`src/rtl/multicycle_controller.sv`:
```
// multicycle_controller: main FSM plus ALU and immediate decoders for the
// shared-memory multicycle RV32I datapath (lw, sw, R-type, I-type ALU, beq, jal).
// Optional build macro PERF_CNT_EN adds cycle and retired-instruction counters.
// Without it, CycleCnt and InstRet are tied to 0.
module multicycle_controller #(
    parameter int unsigned CNT_W = 32
) (
    input  logic             clk,
    input  logic             reset,
    input  logic [6:0]       op,
    input  logic [2:0]       funct3,
    input  logic             funct7b5,
    input  logic             Zero,
    output logic             PCWrite,
    output logic             AdrSrc,
    output logic             MemWrite,
    output logic             IRWrite,
    output logic [1:0]       ResultSrc,
    output logic [1:0]       ALUSrcA,
    output logic [1:0]       ALUSrcB,
    output logic             RegWrite,
    output logic [2:0]       ALUControl,
    output logic [1:0]       ImmSrc,
    output logic             Illegal,
    output logic [CNT_W-1:0] CycleCnt,
    output logic [CNT_W-1:0] InstRet
);
    localparam logic [6:0] OP_LW  = 7'b0000011;
    localparam logic [6:0] OP_SW  = 7'b0100011;
    localparam logic [6:0] OP_R   = 7'b0110011;
    localparam logic [6:0] OP_I   = 7'b0010011;
    localparam logic [6:0] OP_BEQ = 7'b1100011;
    localparam logic [6:0] OP_JAL = 7'b1101111;

    typedef enum logic [3:0] {
        FETCH, DECODE, MEMADR, MEMREAD, MEMWB, MEMWRITE,
        EXECUTER, EXECUTEI, ALUWB, BEQ, JAL
    } state_t;

    typedef struct packed {
        logic       adr_src;
        logic       mem_write;
        logic       ir_write;
        logic       reg_write;
        logic       pc_update;
        logic       branch;
        logic       decode;
        logic [1:0] result_src;
        logic [1:0] alu_src_a;
        logic [1:0] alu_src_b;
        logic [1:0] alu_op;
    } ctrl_t;

    state_t state;
    state_t state_nxt;
    ctrl_t  ctrl_q;
    ctrl_t  cur;
    logic   op_ok;

    // Moore control word for a given state; unlisted fields stay 0
    function automatic ctrl_t ctrl_of(input state_t s);
        ctrl_t c;
        c = '0;
        case (s)
            FETCH:    begin c.ir_write = 1'b1; c.pc_update = 1'b1;
                            c.alu_src_b = 2'b10; c.result_src = 2'b10; end
            DECODE:   begin c.alu_src_a = 2'b01; c.alu_src_b = 2'b01; c.decode = 1'b1; end
            MEMADR:   begin c.alu_src_a = 2'b10; c.alu_src_b = 2'b01; end
            MEMREAD:  begin c.adr_src = 1'b1; end
            MEMWB:    begin c.result_src = 2'b01; c.reg_write = 1'b1; end
            MEMWRITE: begin c.adr_src = 1'b1; c.mem_write = 1'b1; end
            EXECUTER: begin c.alu_src_a = 2'b10; c.alu_op = 2'b10; end
            EXECUTEI: begin c.alu_src_a = 2'b10; c.alu_src_b = 2'b01; c.alu_op = 2'b10; end
            ALUWB:    begin c.reg_write = 1'b1; end
            BEQ:      begin c.alu_src_a = 2'b10; c.alu_op = 2'b01; c.branch = 1'b1; end
            JAL:      begin c.alu_src_a = 2'b01; c.alu_src_b = 2'b10; c.pc_update = 1'b1; end
            default:  c = '0;
        endcase
        return c;
    endfunction

    // Sequencing; DECODE dispatches on op, MEMADR splits lw/sw on op[5]
    function automatic state_t next_of(input state_t s, input logic [6:0] o);
        state_t n;
        n = FETCH;
        case (s)
            FETCH:  n = DECODE;
            DECODE: begin
                case (o)
                    OP_LW, OP_SW: n = MEMADR;
                    OP_R:         n = EXECUTER;
                    OP_I:         n = EXECUTEI;
                    OP_BEQ:       n = BEQ;
                    OP_JAL:       n = JAL;
                    default:      n = FETCH;
                endcase
            end
            MEMADR:             n = o[5] ? MEMWRITE : MEMREAD;
            MEMREAD:            n = MEMWB;
            EXECUTER, EXECUTEI: n = ALUWB;
            JAL:                n = ALUWB;
            default:            n = FETCH;
        endcase
        return n;
    endfunction

    // Next-state selection
    always_comb begin
        state_nxt = next_of(state, op);
    end

    // State register with the control word registered alongside it
    always_ff @(posedge clk) begin
        if (reset) begin
            state  <= FETCH;
            ctrl_q <= ctrl_of(FETCH);
        end else begin
            state  <= state_nxt;
            ctrl_q <= ctrl_of(state_nxt);
        end
    end

    // While reset is held, present FETCH selects with every strobe cleared
    always_comb begin
        cur = ctrl_q;
        if (reset) begin
            cur           = ctrl_of(FETCH);
            cur.ir_write  = 1'b0;
            cur.pc_update = 1'b0;
        end
    end

    assign op_ok = (op == OP_LW) || (op == OP_SW) || (op == OP_R) ||
                   (op == OP_I)  || (op == OP_BEQ) || (op == OP_JAL);

    assign AdrSrc    = cur.adr_src;
    assign MemWrite  = cur.mem_write;
    assign IRWrite   = cur.ir_write;
    assign RegWrite  = cur.reg_write;
    assign ResultSrc = cur.result_src;
    assign ALUSrcA   = cur.alu_src_a;
    assign ALUSrcB   = cur.alu_src_b;
    assign PCWrite   = cur.pc_update | (cur.branch & Zero);
    assign Illegal   = cur.decode & ~op_ok;

    // ALU operation decode from ALUOp and the function fields
    always_comb begin
        ALUControl = 3'b000;
        case (cur.alu_op)
            2'b01: ALUControl = 3'b001;
            2'b10: begin
                case (funct3)
                    3'b000:  ALUControl = (op[5] & funct7b5) ? 3'b001 : 3'b000;
                    3'b010:  ALUControl = 3'b101;
                    3'b110:  ALUControl = 3'b011;
                    3'b111:  ALUControl = 3'b010;
                    default: ALUControl = 3'b000;
                endcase
            end
            default: ALUControl = 3'b000;
        endcase
    end

    // Immediate format select from opcode
    always_comb begin
        ImmSrc = 2'b00;
        case (op)
            OP_SW:   ImmSrc = 2'b01;
            OP_BEQ:  ImmSrc = 2'b10;
            OP_JAL:  ImmSrc = 2'b11;
            default: ImmSrc = 2'b00;
        endcase
    end

`ifdef PERF_CNT_EN
    logic [CNT_W-1:0] cycle_cnt;
    logic [CNT_W-1:0] inst_ret;

    // Free-running cycle count and retirement on exit from a final state
    always_ff @(posedge clk) begin
        if (reset) begin
            cycle_cnt <= '0;
            inst_ret  <= '0;
        end else begin
            cycle_cnt <= cycle_cnt + CNT_W'(1);
            if (state == MEMWB || state == MEMWRITE || state == ALUWB || state == BEQ) begin
                inst_ret <= inst_ret + CNT_W'(1);
            end
        end
    end

    assign CycleCnt = cycle_cnt;
    assign InstRet  = inst_ret;
`else
    assign CycleCnt = '0;
    assign InstRet  = '0;
`endif

endmodule

```
`config.mk`:
```
export PLATFORM = ihp-sg13g2
export DESIGN_NAME = multicycle_controller
export DESIGN_NICKNAME = d
export VERILOG_FILES = /design/src/rtl/multicycle_controller.sv
export SDC_FILE = /design/constraint.sdc
export NUM_CORES = 1
export LEC_CHECK = 0
export ABC_AREA = 1
export BUFFER_PORTS_ARGS = -buffer_cell sg13g2_buf_2
export CORE_MARGIN = 20
export CORE_UTILIZATION = 48
export CTS_BUF_LIST = sg13g2_buf_8
export DETAILED_ROUTE_END_ITERATION = 10
export PLACE_DENSITY_LB_ADDON = 0.12
export SLEW_MARGIN = 20
export SYNTH_ARGS = -nofsm -noshare
export SYNTH_HDL_FRONTEND = slang
export SYNTH_SLANG_ARGS = --single-unit
```
`constraint.sdc`:
```
create_clock -name clk -period 2 [get_ports clk]
set_clock_uncertainty 0.1 [all_clocks]
set_input_delay 0.4 -clock clk [delete_from_list [all_inputs] [get_ports clk]]
set_output_delay 0.4 -clock clk [all_outputs]
set_load 0.1 [all_outputs]
```
`ihp-sg13g2_excerpts/config.mk`:
```
# Excerpt of ihp-sg13g2/config.mk
# The design's config.mk overrides what is set with ?=.
export DONT_USE_CELLS += \
sg13g2_lgcp_1 \
sg13g2_sighold \
sg13g2_slgcp_1 \
sg13g2_dfrbp_2
export IO_PLACER_V ?= Metal2
export IO_PLACER_H ?= Metal3
export CORE_MARGIN ?= 17.5
export PLACE_DENSITY ?= 0.65
export MIN_ROUTING_LAYER    ?= Metal2
export MAX_ROUTING_LAYER    ?= Metal5
```
`ihp-sg13g2_excerpts/tech.lef`:
```
# Excerpt of ihp-sg13g2/lef/sg13g2_tech.lef
LAYER Metal1
  TYPE ROUTING ;
  DIRECTION HORIZONTAL ;
  PITCH 0.42 ;
  WIDTH 0.16 ;
END Metal1
LAYER Metal2
  TYPE ROUTING ;
  DIRECTION VERTICAL ;
  PITCH 0.48 ;
  WIDTH 0.20 ;
END Metal2
LAYER Metal3
  TYPE ROUTING ;
  DIRECTION HORIZONTAL ;
  PITCH 0.42 ;
  WIDTH 0.20 ;
END Metal3
LAYER Metal4
  TYPE ROUTING ;
  DIRECTION VERTICAL ;
  PITCH 0.48 ;
  WIDTH 0.20 ;
END Metal4
LAYER Metal5
  TYPE ROUTING ;
  DIRECTION HORIZONTAL ;
  PITCH 0.42 ;
  WIDTH 0.20 ;
END Metal5
# Excerpt of ihp-sg13g2/lef/sg13g2_stdcell.lef
SITE CoreSite
  CLASS CORE ;
  SIZE 0.48 BY 3.78 ;
END CoreSite
```
`ihp-sg13g2_excerpts/setRC.tcl`:
```
# Excerpt of ihp-sg13g2/setRC.tcl
# Resistance in kohm and capacitance in pF, per um of wire. Final timing uses extracted values instead.
set_layer_rc -layer Metal2 -resistance 2.53519E-03 -capacitance 1.69121E-04
set_layer_rc -layer Metal3 -resistance 1.54329E-03 -capacitance 1.82832E-04
set_layer_rc -layer Metal4 -resistance 6.31424E-04 -capacitance 1.66454E-04
set_layer_rc -layer Metal5 -resistance 6.84051E-04 -capacitance 8.57431E-05
set_wire_rc -signal -resistance 2.07259E-03 -capacitance 1.73072E-04
set_wire_rc -clock -resistance 2.48603E-03 -capacitance 1.44812E-04
```
`ihp-sg13g2_excerpts/cells.lib`:
```
/* An excerpt, not the whole library; the values are those that the flow read. Cells: for some kinds
   of gate, the type with the most total area after synthesis of the first run. It also covers part
   of the worst setup path after layout of the first run. Delay tables are given for some arcs of
   that path. Other cells, attributes and tables are omitted. */
/* ihp-sg13g2/lib/sg13g2_stdcell_typ_1p20V_25C.lib */
library (sg13g2_stdcell_typ_1p20V_25C) {
  delay_model : table_lookup;
  capacitive_load_unit (1,pf);
  leakage_power_unit : "1pW";
  time_unit : "1ns";
  voltage_unit : "1V";
  nom_temperature : 25;
  nom_voltage : 1.2;
  operating_conditions (sg13g2_stdcell_typ_1p20V_25C) {
    process : 1;
    temperature : 25;
    voltage : 1.2;
  }
  lu_table_template (TIMING_DELAY_7x7ds1) {
    variable_1 : input_net_transition;
    variable_2 : total_output_net_capacitance;
  }
  cell (sg13g2_buf_1) {
    area : 7.2576;
    cell_leakage_power : 110.317;
    pin (X) {
      direction : "output";
      function : "A";
    }
    pin (A) {
      direction : "input";
      capacitance : 0.00226339;
    }
  }
  cell (sg13g2_buf_2) {
    area : 9.072;
    pin (X) {
      direction : "output";
      function : "A";
      timing () {
        related_pin : "A";
        timing_sense : positive_unate;
        timing_type : combinational;
        cell_rise (TIMING_DELAY_7x7ds1) {
          index_1 ("0.0186, 0.0966, 0.174, 0.3294, 0.6408, 1.263, 2.5074");
          index_2 ("0.001, 0.0468, 0.078, 0.1296, 0.216, 0.36, 0.6");
          values ( \
            "0.0560683, 0.126202, 0.169967, 0.241918, 0.362315, 0.562233, 0.895548", \
            "0.0935084, 0.164723, 0.20844, 0.280341, 0.400506, 0.601202, 0.934418", \
            "0.117733, 0.190429, 0.234213, 0.306203, 0.42641, 0.626761, 0.960431", \
            "0.152792, 0.229717, 0.272788, 0.344359, 0.46425, 0.664215, 0.997503", \
            "0.200937, 0.287749, 0.330368, 0.401223, 0.520785, 0.719891, 1.05289", \
            "0.26609, 0.368462, 0.411913, 0.48229, 0.601108, 0.800279, 1.13212", \
            "0.354724, 0.48041, 0.528316, 0.600564, 0.719995, 0.917843, 1.24889" \
          );
        }
      }
    }
    pin (A) {
      direction : "input";
      capacitance : 0.00261926;
    }
  }
  cell (sg13g2_dfrbpq_1) {
    area : 48.9888;
    cell_leakage_power : 510.516;
    pin (Q) {
      direction : "output";
      function : "IQ";
    }
    pin (CLK) {
      direction : "input";
      capacitance : 0.00276968;
    }
    pin (D) {
      direction : "input";
      capacitance : 0.00141962;
    }
    pin (RESET_B) {
      direction : "input";
      capacitance : 0.00508666;
    }
    ff (IQ,IQN) {
      clear : "RESET_B'";
      clocked_on : "CLK";
      next_state : "D";
    }
  }
  cell (sg13g2_inv_1) {
    area : 5.4432;
    cell_leakage_power : 63.0032;
    pin (Y) {
      direction : "output";
      function : "!(A)";
    }
    pin (A) {
      direction : "input";
      capacitance : 0.00286745;
    }
  }
  cell (sg13g2_inv_2) {
    area : 7.2576;
    pin (Y) {
      direction : "output";
      function : "!(A)";
      timing () {
        related_pin : "A";
        timing_sense : negative_unate;
        timing_type : combinational;
        cell_rise (TIMING_DELAY_7x7ds1) {
          index_1 ("0.0186, 0.0966, 0.174, 0.3294, 0.6408, 1.263, 2.5074");
          index_2 ("0.001, 0.0468, 0.078, 0.1296, 0.216, 0.36, 0.6");
          values ( \
            "0.0178818, 0.0843021, 0.127549, 0.198992, 0.318416, 0.517816, 0.849262", \
            "0.0336635, 0.126716, 0.171697, 0.243441, 0.362913, 0.562381, 0.893961", \
            "0.0413265, 0.160105, 0.210484, 0.285225, 0.40538, 0.604393, 0.936297", \
            "0.0504743, 0.212087, 0.275556, 0.362528, 0.490817, 0.692684, 1.02415", \
            "0.0607632, 0.287058, 0.372857, 0.486796, 0.641531, 0.862875, 1.20346", \
            "0.0707555, 0.383972, 0.507, 0.661913, 0.86813, 1.14253, 1.5285", \
            "0.0768273, 0.504002, 0.678295, 0.903117, 1.18919, 1.56176, 2.05379" \
          );
        }
      }
    }
    pin (A) {
      direction : "input";
      capacitance : 0.00567488;
    }
  }
  cell (sg13g2_nand2_2) {
    area : 10.8864;
    cell_leakage_power : 160.595;
    pin (Y) {
      direction : "output";
      function : "!(A*B)";
    }
    pin (A) {
      direction : "input";
      capacitance : 0.00559162;
    }
    pin (B) {
      direction : "input";
      capacitance : 0.00571313;
    }
  }
  cell (sg13g2_nor2_1) {
    area : 7.2576;
    cell_leakage_power : 82.9235;
    pin (Y) {
      direction : "output";
      function : "!(A+B)";
    }
    pin (A) {
      direction : "input";
      capacitance : 0.00304068;
    }
    pin (B) {
      direction : "input";
      capacitance : 0.00291906;
    }
  }
  cell (sg13g2_nor2_2) {
    area : 10.8864;
    pin (Y) {
      direction : "output";
      function : "!(A+B)";
      timing () {
        related_pin : "B";
        timing_sense : negative_unate;
        timing_type : combinational;
        cell_rise (TIMING_DELAY_7x7ds1) {
          index_1 ("0.0186, 0.0966, 0.174, 0.3294, 0.6408, 1.263, 2.5074");
          index_2 ("0.001, 0.0234, 0.039, 0.0648, 0.108, 0.18, 0.3");
          values ( \
            "0.0310609, 0.0993172, 0.144975, 0.219761, 0.344584, 0.552478, 0.899323", \
            "0.0515849, 0.133242, 0.179925, 0.255235, 0.380412, 0.588677, 0.935714", \
            "0.062146, 0.161613, 0.212425, 0.289809, 0.415365, 0.623506, 0.970105", \
            "0.0767924, 0.204997, 0.266687, 0.354271, 0.486423, 0.696637, 1.04305", \
            "0.0960221, 0.26652, 0.346924, 0.456857, 0.612191, 0.839146, 1.19266", \
            "0.121341, 0.34647, 0.454533, 0.599503, 0.797765, 1.07213, 1.46405", \
            "0.153764, 0.45101, 0.594452, 0.790402, 1.05603, 1.41106, 1.90204" \
          );
        }
      }
    }
    pin (A) {
      direction : "input";
      capacitance : 0.00580332;
    }
    pin (B) {
      direction : "input";
      capacitance : 0.00560432;
    }
  }
}
```
# Use of the excerpt's cells after synthesis of the first run

Instances and area:

| cell type        | count | total area (µm²) |
|---|---|---|
| dfrbpq_1         | 17    | 832.8 |
| buf_1            | 65    | 471.7 |
| nand2_2          | 9     | 98.0 |
| inv_1            | 15    | 81.6 |
| nor2_1           | 11    | 79.8 |
| nor2_2           | 6     | 65.3 |
| inv_2            | 3     | 21.8 |
| other types (19) | 60    | 555.2 |
| all cells        | 186   | 2206.3 |

# Cell delays on the worst setup path of the routed design of the first run

Loads are pin plus wire capacitance. Wire resistance can move a delay away from a plain table lookup.

Kind: input -> output
Arrival at the input port: 0.4000 ns

Arcs:

| cell type | pins   | edge in and out | wire delay to the input (ns) | slew at the input (ns) | load capacitance (pF) | arc delay (ns) | output arrival (ns) |
|---|---|---|---|---|---|---|---|
| buf_2     | A -> X | fall -> fall    | 0.0001                       | 0.0001                 | 0.0079                | 0.0617         | 0.4618 |
| buf_1     | A -> X | fall -> fall    | 0.0001                       | 0.0245                 | 0.0369                | 0.1404         | 0.6022 |
| inv_2     | A -> Y | fall -> rise    | 0.0002                       | 0.1192                 | 0.0379                | 0.1162         | 0.7186 |
| nand3_1   | B -> Y | rise -> fall    | 0.0002                       | 0.1039                 | 0.0060                | 0.1135         | 0.8322 |
| nor2_2    | B -> Y | fall -> rise    | 0.0000                       | 0.0840                 | 0.0037                | 0.0580         | 0.8902 |
| buf_2     | A -> X | rise -> rise    | 0.0000                       | 0.0454                 | 0.1032                | 0.2173         | 1.1076 |

Arrival: 1.1090 ns
Data required time: 1.5000 ns
Path slack: 0.3910 ns

==> results of run 1 <==
Yosys cell counts, types with 2 or more instances:
master    count  area share
nor2_1       11       0.036
nand2_1      13       0.043
dfrbpq_1     17        0.38
nand2_2       9       0.044
nand2b_1      4       0.016
o21ai_1       2      0.0082
nor2_2        6       0.030
nor4_1        2      0.0099
nand3_1      10       0.041
nand4_1       2      0.0099
nor3_1        3       0.012
inv_1        15       0.037
a21oi_1       6       0.025
nor2b_1       8       0.033
buf_1        65        0.21
inv_2         3      0.0099
logic make-up (layout without fill, tap and decap cells):
kind of cell / Yosys count / count (layout) / share of synthesized area
compound gates: 10 / 10 / 0.0452
buf+inv: 85 / 61 / 0.272
flops: 17 / 17 / 0.377
other cells: 2 / 81 / 0.00658
simple gates: 72 / 72 / 0.299
sequential cells by signal (all words and copies together) (netlist names):
register / flops
ctrl_q: 13
state: 4
through the flow:
step / power (W) / cell area [um2] / setup slack (ns) / instances / util
floorplan: 0.000793 / 2790 / 0.212 / 265 / -
global placement: 0.000792 / 2610 / 0.394 / 233 / 0.604
detailed placement: 0.000794 / 2610 / 0.373 / 233 / 0.604
CTS: 0.00108 / 2740 / 0.371 / 241 / 0.635
global route: 0.00112 / 2740 / 0.304 / 241 / 0.635
finish: 0.00108 / 2740 / 0.391 / 241 / 0.635
per-layer routing:
layer,global-route usage,part of all wire,vias up
Metal2,0.170,0.59,407
Metal4,0,0.016,0
Metal1,-,-,551
Metal5,0,0,-
Metal3,0.0848,0.40,14
worst min-delay path by stage:
stage,startpoint,endpoint,slack [ns],cells after the start
after global routing,state[1],ctrl_q[13],0.28,2
after global placement,state[1],ctrl_q[6],0.24,2
after detailed placement,state[1],ctrl_q[13],0.25,2
final,state[1],ctrl_q[13],0.27,2
after floorplan,state[0],ctrl_q[6],0.21,2
after CTS,state[1],ctrl_q[13],0.26,2
worst max-delay path, cell delays in order:
cell	delay, ns
buf_2	0.06
buf_1	0.14
inv_2	0.12
nand3_1	0.11
nor2_2	0.06
buf_2	0.22
where the power goes:
part	internal (W)	total (W)	switching, W
Combinational	0.0000235	0.000325	0.000301
Clock	0.000188	0.000285	0.0000963
Sequential	0.000469	0.000472	0.00000263
Total	0.000681	0.00108	0.000400
area by class of cell:
class | instances | area (um2) | share of cell area
flip-flops and latches | 17 | 833 | 0.304
clock inverters | 3 | 16.3 | 0.00595
tie cells | 81 | 588 | 0.214
multi-input cells | 82 | 773 | 0.282
repair buffers | 34 | 301 | 0.110
clock buffers | 5 | 118 | 0.0430
inverters | 19 | 114 | 0.0417
layout by cell type, fill, tap and decap left out, drive strengths merged:
cell type	n
nor3	4
nor4	2
nand4	2
nand3	10
tiehi	17
nor2	17
dfrbpq	17
o21ai	2
buf	39
inv	22
nor2b	8
and3	1
a21o	1
nand2	22
tielo	64
nand2b	4
and2	1
nand3b	1
a21oi	7
==> reports/qor.txt, run 1 <==
Worst hold margin = 0.266 ns
FF-to-FF path depth = 7
Final min period = 1.61 ns
Sink Count = 17
Final setup viols = 0
Fmax = 621 MHz
Leakage = 107 nW
Largest net degree at the start of global routing = 9
Hold Path Class = reg -> reg
H-tree levels = 2
Initial antenna violation count = 0
Max Buffers Root-to-Sink = 2
Die width = 108 um
Worst setup EP type = output port
Distinct cells, synth = 26
Clock root cell = buf_8
#FFs+latches synth = 17
Share of cells above drive strength 1 = 0.241
Max cap viols = 0
Peak supply drop = 3.89 mV
Synth warn = 1
End point of the critical path = Illegal
Mapped Area = 2210 um2
Setup Crit Path Kind = in -> out
Relative slew slack = 0.911
Final hold vios = 0
Cells after Synth = 186
Worst Tran Pin Value = 0.222 ns
CTS tree = built
Number of well taps = 0
Metal4 WL = 79 um
Die H = 108 um
Core footprint = 4320 um2
Slew Viols, Final = 0
FF-to-FF setup slack = 0.87 ns
Grt total ovfl = 0
Nets = 254
Primary FF master, synth = dfrbpq_1
Startpoint types = input port
Tot GR Track Use = 0.0609
Final period utilization = 0.805
Worst reg2reg startpoint = state[2]
Vias per cell = 4.03
Setup TNS after final layout = 0 ns
N_diodes = 0
Sequential area share after synthesis = 0.377
Critical path startpoint = reset
CP required = 1.50 ns
First drt pass iteration count = 4
Initial drt markers = 66
Reg2Reg Capture Point = ctrl_q[4]
PostCTS Resize Cnt = 0
Vias in the first global route = 984
Status = completed
Post-route DRC = 0
Syn avg cell area = 11.9 um2
CTS Buf Count = 5
Power Density = 394 nW/um2
Die area = 11600 um2
Max FO, Critical Path = 8
Std-Cell Rows = 17
Port bufs = 30
Io pins = 95
# fillers = 248
CP Data Arrival Time = 1.11 ns
Detailed-placement wirelength estimate = 4550 um
Worst skew pair latency = 0.14 ns
Metal3 wire len = 2010 um
Post-DRT Antenna Nets = 0
Wirelength per Cell = 20.9 um
Area growth from synthesis to layout = 24.3%
Global-route wire length before repair = 7380 um
Starting Density = 0.511
Post-CTS Repair Setup Buffers = 0
Pins over their fanout limit = 0
Global placement routability congestion = 0.509
Number of buffers inserted by hold repair at cts = 0
RSZ-0062 raised after global routing = no
Wl on Metal2 = 2950 um
Routed WL = 5040 um
DR vias = 972
Clock-pin slew on the worst setup and hold paths = 0.03 ns
No activity file was read; power rests on OpenSTA's default activity.
==> run 2, diff against run 1 <==
--- a/config.mk
+++ b/config.mk
@@ -8,7 +8,7 @@
 export ABC_AREA = 1
 export BUFFER_PORTS_ARGS = -buffer_cell sg13g2_buf_2
 export CORE_MARGIN = 20
-export CORE_UTILIZATION = 48
+export CORE_UTILIZATION = 45
 export CTS_BUF_LIST = sg13g2_buf_8
 export DETAILED_ROUTE_END_ITERATION = 10
 export PLACE_DENSITY_LB_ADDON = 0.12
==> constraint.sdc (replaced) <==
create_clock -name clk -period 1.5 [get_ports clk]
set_clock_uncertainty 0.1 [all_clocks]
set_input_delay 0.3 -clock clk [delete_from_list [all_inputs] [get_ports clk]]
set_output_delay 0.3 -clock clk [all_outputs]
set_load 0.1 [all_outputs]
==> reports/qor.txt, run 2 (synthesized netlist as in run 1, its figures left out) <==
Status = completed
Reg2Reg Capture Point = ctrl_q[5]
Starting Density = 0.493 (-0.0176)
Detailed-placement wirelength estimate = 4670 um (+2.7%)
Clock-pin slew on the worst setup and hold paths = 0.02 ns (about the same)
Global-route wire length before repair = 7750 um (+5.0%)
Largest Register = ctrl_q
Initial antenna violation count = 0 (unchanged)
Std-Cell Rows = 17 (unchanged)
# fillers = 258 (+4.0%)
Worst hold margin = 0.250 ns (-0.0162 ns)
Max Buffers Root-to-Sink = 2 (unchanged)
Nets = 255 (+0.39%)
Placement Setup Slack = 0.137 ns (-0.236 ns)
Fmax = 734 MHz
Final setup margin = 0.138 ns (-0.253 ns)
CP required = 1.10 ns (-0.40 ns)
Number of buffers inserted by hold repair at cts = 0 (unchanged)
RSZ-0062 raised after global routing = no
Power Density = 489 nW/um2 (+24%)
Grt total ovfl = 0 (unchanged)
Initial drt markers = 41 (-38%)
Final setup viols = 0 (unchanged)
Worst Tran Pin Value = 0.235 ns (+0.0131 ns)
Clock root cell = buf_8
Number of well taps = 0 (unchanged)
Worst reg2reg startpoint = state[2]
Leakage = 106 nW (-0.11%)
Slew Viols, Final = 0 (unchanged)
Wirelength per Cell = 21.7 um (+3.7%)
CTS tree = built
CP Data Arrival Time = 0.96 ns (-0.15 ns)
Setup Crit Path Kind = in -> out
Largest regs = ctrl_q (13), state (4)
FF-to-FF setup slack = 0.37 ns (-0.50 ns)
Critical path startpoint = reset
Vias per cell = 4.04 (about the same)
Relative slew slack = 0.906 (-0.00521)
DR vias = 977 (+0.51%)
Die H = 110 um (+2.1%)
Sink Count = 17 (unchanged)
Share of cells above drive strength 1 = 0.264 (+0.0238)
Core footprint = 4470 um2 (+3.6%)
Setup TNS after final layout = 0 ns (unchanged)
FF-to-FF path depth = 7 (unchanged)
Most frequent cells in the layout = tielo, buf_2, inv_1
Worst skew pair latency = 0.14 ns (about the same)
Vias in the first global route = 1051 (+6.8%)
FF/Latch Area = 833 um2 (unchanged)
Max FO, Critical Path = 7 (-1)
Startpoint types = input port
Hold Path Class = in -> reg
Final min period = 1.36 ns
Commonest non-fill, non-tap cell in the layout = tielo
Port bufs = 30 (unchanged)
Final period utilization = 0.908
Layout Utilization = 0.669 (+0.0333)
Post-CTS Repair Setup Buffers = 0 (unchanged)
Post-DRT Antenna Nets = 0 (unchanged)
Tot Pwr = 0.00146 W (+35%)
Final hold vios = 0 (unchanged)
Peak supply drop = 5.23 mV (+34%)
Pins over their fanout limit = 0 (unchanged)
CTS Buf Count = 5 (unchanged)
Max cap viols = 0 (unchanged)
Post-route DRC = 0 (unchanged)
Worst setup EP type = output port
Area growth from synthesis to layout = 35.5%
Io pins = 95 (unchanged)
Die width = 110 um (+2.1%)
Largest net degree at the start of global routing = 9 (unchanged)
First drt pass iteration count = 4 (unchanged)
N_diodes = 0 (unchanged)
H-tree levels = 2 (unchanged)
End point of the critical path = ALUControl[2]
Routed WL = 5250 um (+4.2%)
Largest register FFs = 13 (unchanged)
Die area = 12100 um2 (+4.2%)
Tot GR Track Use = 0.0602 (-0.000738)
Multi-input logic area = 793 um2 (+2.6%)
Global placement routability congestion = 0.538 (+5.7%)
PostCTS Resize Cnt = 0 (unchanged)
==> run 2: stage by stage <==
step / instance area [um2] / cells
after floorplan: 2810 / 265
after global placement: 2860 / 234
after detailed placement: 2860 / 234
after CTS: 2990 / 242
after global routing: 2990 / 242
final: 2990 / 242
==> run 2: how the worst min path moves through the flow <==
stage / end / cells past startpoint / slack [ns] / from
floorplan: ctrl_q[6] / 2 / 0.21 / state[0]
global placement: ctrl_q[14] / 2 / 0.25 / state[1]
detailed placement: ctrl_q[6] / 2 / 0.25 / state[1]
CTS: ctrl_q[14] / 2 / 0.25 / reset
global route: ctrl_q[14] / 2 / 0.26 / reset
finish: ctrl_q[14] / 2 / 0.25 / reset
==> run 2: cell type report <==
type | instances | area share
Clock buffer | 5 | 0.0394
Sequential cell | 17 | 0.279
Multi-Input combinational cell | 82 | 0.265
Timing Repair Buffer | 35 | 0.177
Inverter | 19 | 0.0382
Tie cell | 81 | 0.197
Clock inverter | 3 | 0.00546
==> run 2: power breakdown <==
group	switching, W	internal, W	total, W
clock network	0.000127	0.000251	0.000378
logic	0.000409	0.0000471	0.000456
registers	0.00000337	0.000625	0.000629
total	0.000539	0.000924	0.00146
==> run 2: layer usage <==
layer	GRT usage	vias up	wire [um]
Metal5	0	-	0
Metal4	0	0	25
Metal3	0.0869	7	2080
Metal2	0.164	417	3140
Metal1	-	553	-
==> run 2: worst max-delay path, cell delays in order <==
cell and delay, ns:
buf_2 0.09, nor3_1 0.14, inv_1 0.07, nor4_2 0.20, buf_16 0.15
==> run 3, diff against run 2 <==
--- a/config.mk
+++ b/config.mk
@@ -8,9 +8,10 @@
 export ABC_AREA = 1
 export BUFFER_PORTS_ARGS = -buffer_cell sg13g2_buf_2
 export CORE_MARGIN = 20
-export CORE_UTILIZATION = 45
+export CORE_UTILIZATION = 48
 export CTS_BUF_LIST = sg13g2_buf_8
 export DETAILED_ROUTE_END_ITERATION = 10
+export GPL_TIMING_DRIVEN = 0
 export PLACE_DENSITY_LB_ADDON = 0.12
 export SLEW_MARGIN = 20
 export SYNTH_ARGS = -nofsm -noshare
==> constraint.sdc (replaced) <==
create_clock -name clk -period 1.6 [get_ports clk]
set_clock_uncertainty 0.1 [all_clocks]
set_input_delay 0.32 -clock clk [delete_from_list [all_inputs] [get_ports clk]]
set_output_delay 0.32 -clock clk [all_outputs]
set_load 0.1 [all_outputs]
==> reports/qor.txt, run 3 (synthesized netlist as in run 1, its figures left out) <==
Status = completed
Grt total ovfl = 0 (unchanged)
Share of cells above drive strength 1 = 0.210 (-0.0546)
Die H = 108 um (-2.0%)
Largest net degree at the start of global routing = 9 (unchanged)
Metal3 Usage GRT = 0.0868 (about the same)
Peak supply drop = 4.89 mV (-6.5%)
Vias in the first global route = 1135 (+8.0%)
Vias per cell = 3.59 (-11%)
Leakage = 77.3 nW (-27%)
Metal4 WL = 70 um (+180%)
CTS Buf Count = 5 (unchanged)
Final min period = 1.54 ns
Max FO, Critical Path = 8 (+1)
Number of buffers inserted by hold repair at cts = 0 (unchanged)
Placed cell area = 3090 um2 (+8.2%)
FF-to-FF setup slack = 0.47 ns (+0.10 ns)
Metal3 wire len = 1970 um (-5.4%)
Final period utilization = 0.960
Final hold vios = 0 (unchanged)
Port bufs = 30 (unchanged)
Setup Crit Path Kind = in -> out
Global-route wire length before repair = 7700 um (-0.66%)
Routed WL = 5270 um (+0.30%)
Post-route DRC = 0 (unchanged)
Worst setup EP type = output port
Relative slew slack = 0.907 (about the same)
Most Crowded Layer GR = Metal2
CP max stage delay = 0.21 ns (about the same)
RSZ-0062 raised after global routing = yes
Largest regs = ctrl_q (13), state (4)
Global placement routability congestion = 0.507 (-5.7%)
Pins over their fanout limit = 0 (unchanged)
Area growth from synthesis to layout = 49.8%
Initial antenna violation count = 0 (unchanged)
Detailed-placement wirelength estimate = 4660 um (-0.19%)
Hold Path Class = in -> reg
Post-DRT Antenna Nets = 0 (unchanged)
Metal2 Track Usage GR = 0.179 (+0.0155)
CP Data Arrival Time = 1.12 ns (+0.16 ns)
Sink Count = 17 (unchanged)
Largest Register = ctrl_q
Setup TNS after final layout = 0 ns (unchanged)
Final setup viols = 0 (unchanged)
Most common cell on crit path = buf_2
Slew Viols, Final = 0 (unchanged)
CTS tree = built
Clock share of power = 0.255 (-0.004)
Tot GR Track Use = 0.0635 (+0.00334)
Startpoint types = input port
Wirelength per Cell = 17.3 um (-20%)
H-tree levels = 2 (unchanged)
Net Sw Frac = 0.367 (-0.00186)
Number of well taps = 0 (unchanged)
Commonest non-fill, non-tap cell in the layout = buf_1
Largest register FFs = 13 (unchanged)
Most frequent cells in the layout = buf_1, tielo, buf_2
Wl on Metal2 = 3230 um (+2.7%)
Initial drt markers = 50 (+22%)
WP buf/inv = 5 (+2)
Power Density = 421 nW/um2 (-14%)
Psw = 0.000511 W (-5.4%)
Clock root cell = buf_8
Max Buffers Root-to-Sink = 2 (unchanged)
N_diodes = 0 (unchanged)
CP cell instances = buf_2 -> buf_4 -> buf_2 -> inv_2 -> nand3_1 -> nor2_2 -> buf_2
Worst skew pair latency = 0.14 ns (about the same)
Fmax = 651 MHz
Critical path's top delay family = buffers and inverters
Slowest cell on crit path = buf_2
Sequential power share = 0.423 (-0.007)
Max cap viols = 0 (unchanged)
Starting Density = 0.511 (+0.0176)
Post-CTS Repair Setup Buffers = 0 (unchanged)
Metal4 usage = 0 (unchanged)
Final Cell Area = 3310 um2 (+11%)
Combinational share of power = 0.322 (+0.010)
Die area = 11600 um2 (-4.0%)
# fillers = 235 (-8.9%)
Worst Tran Pin Value = 0.233 ns (-0.00226 ns)
Die width = 108 um (-2.0%)
Pint = 0.000881 W (-4.6%)
Nets = 318 (+25%)
Io pins = 95 (unchanged)
Crit. path cell count = 7 (+2)
Std-Cell Rows = 17 (unchanged)
Core footprint = 4320 um2 (-3.4%)
Clock-pin slew on the worst setup and hold paths = 0.02 ns (about the same)
DR vias = 1094 (+12%)
First drt pass iteration count = 4 (unchanged)
CP required = 1.18 ns (+0.08 ns)
FF-to-FF path depth = 7 (unchanged)
Hold Path Depth = 2 (unchanged)
Tot Pwr = 0.00139 W (-4.9%)
run 3: cell type report:
class                   instances  area, um2  area share
flip-flops and latches         17        833       0.252
plain buffers                  66        486       0.147
tie cells                      81        588       0.178
multi-input cells              82        786       0.238
repair buffers                 32        365       0.110
clock buffers                   5        118      0.0357
inverters                      19        114      0.0346
clock inverters                 3       16.3     0.00494
run 3: what timing repair did:
item / 4_1_cts / 5_1_grt
gates cloned: 0 / 0
setup endpoints to repair: 8 / 3
gates resized for setup: 10 / 4
run 3: stage by stage:
| step | util | setup slack [ns] | cells | hold slack, ns |
|---|---|---|---|---|
| global route | 0.766 | -0.0132 | 305 | 0.245 |
| finish | 0.766 | 0.0638 | 305 | 0.240 |
| CTS | 0.758 | 0.0460 | 305 | 0.237 |
| global placement | 0.712 | 0.161 | 295 | 0.239 |
| detailed placement | 0.716 | -0.0975 | 297 | 0.235 |
| floorplan | - | -0.0221 | 265 | 0.213 |
run 3: worst paths after layout:
check	startpoint	end
max	reset	Illegal
min	reset	state[3]
max reg2reg	state[3]	ctrl_q[3]
min reg2reg	state[0]	ctrl_q[6]
run 3: metal layers:
metal | part of all wire | vias up
Metal3 | 0.37 | 18
Metal2 | 0.61 | 396
Metal4 | 0.013 | 0
Metal1 | - | 680
Metal5 | 0 | -
run 3: power groups by stage:
stage	Sequential (W)	Clock [W]	Combinational [W]
final	0.000589	0.000355	0.000448
after global routing	0.000590	0.000378	0.000469
after CTS	0.000589	0.000360	0.000437
after detailed placement	0.000594	0	0.000431
after global placement	0.000594	0	0.000429
after floorplan	0.000593	0	0.000399
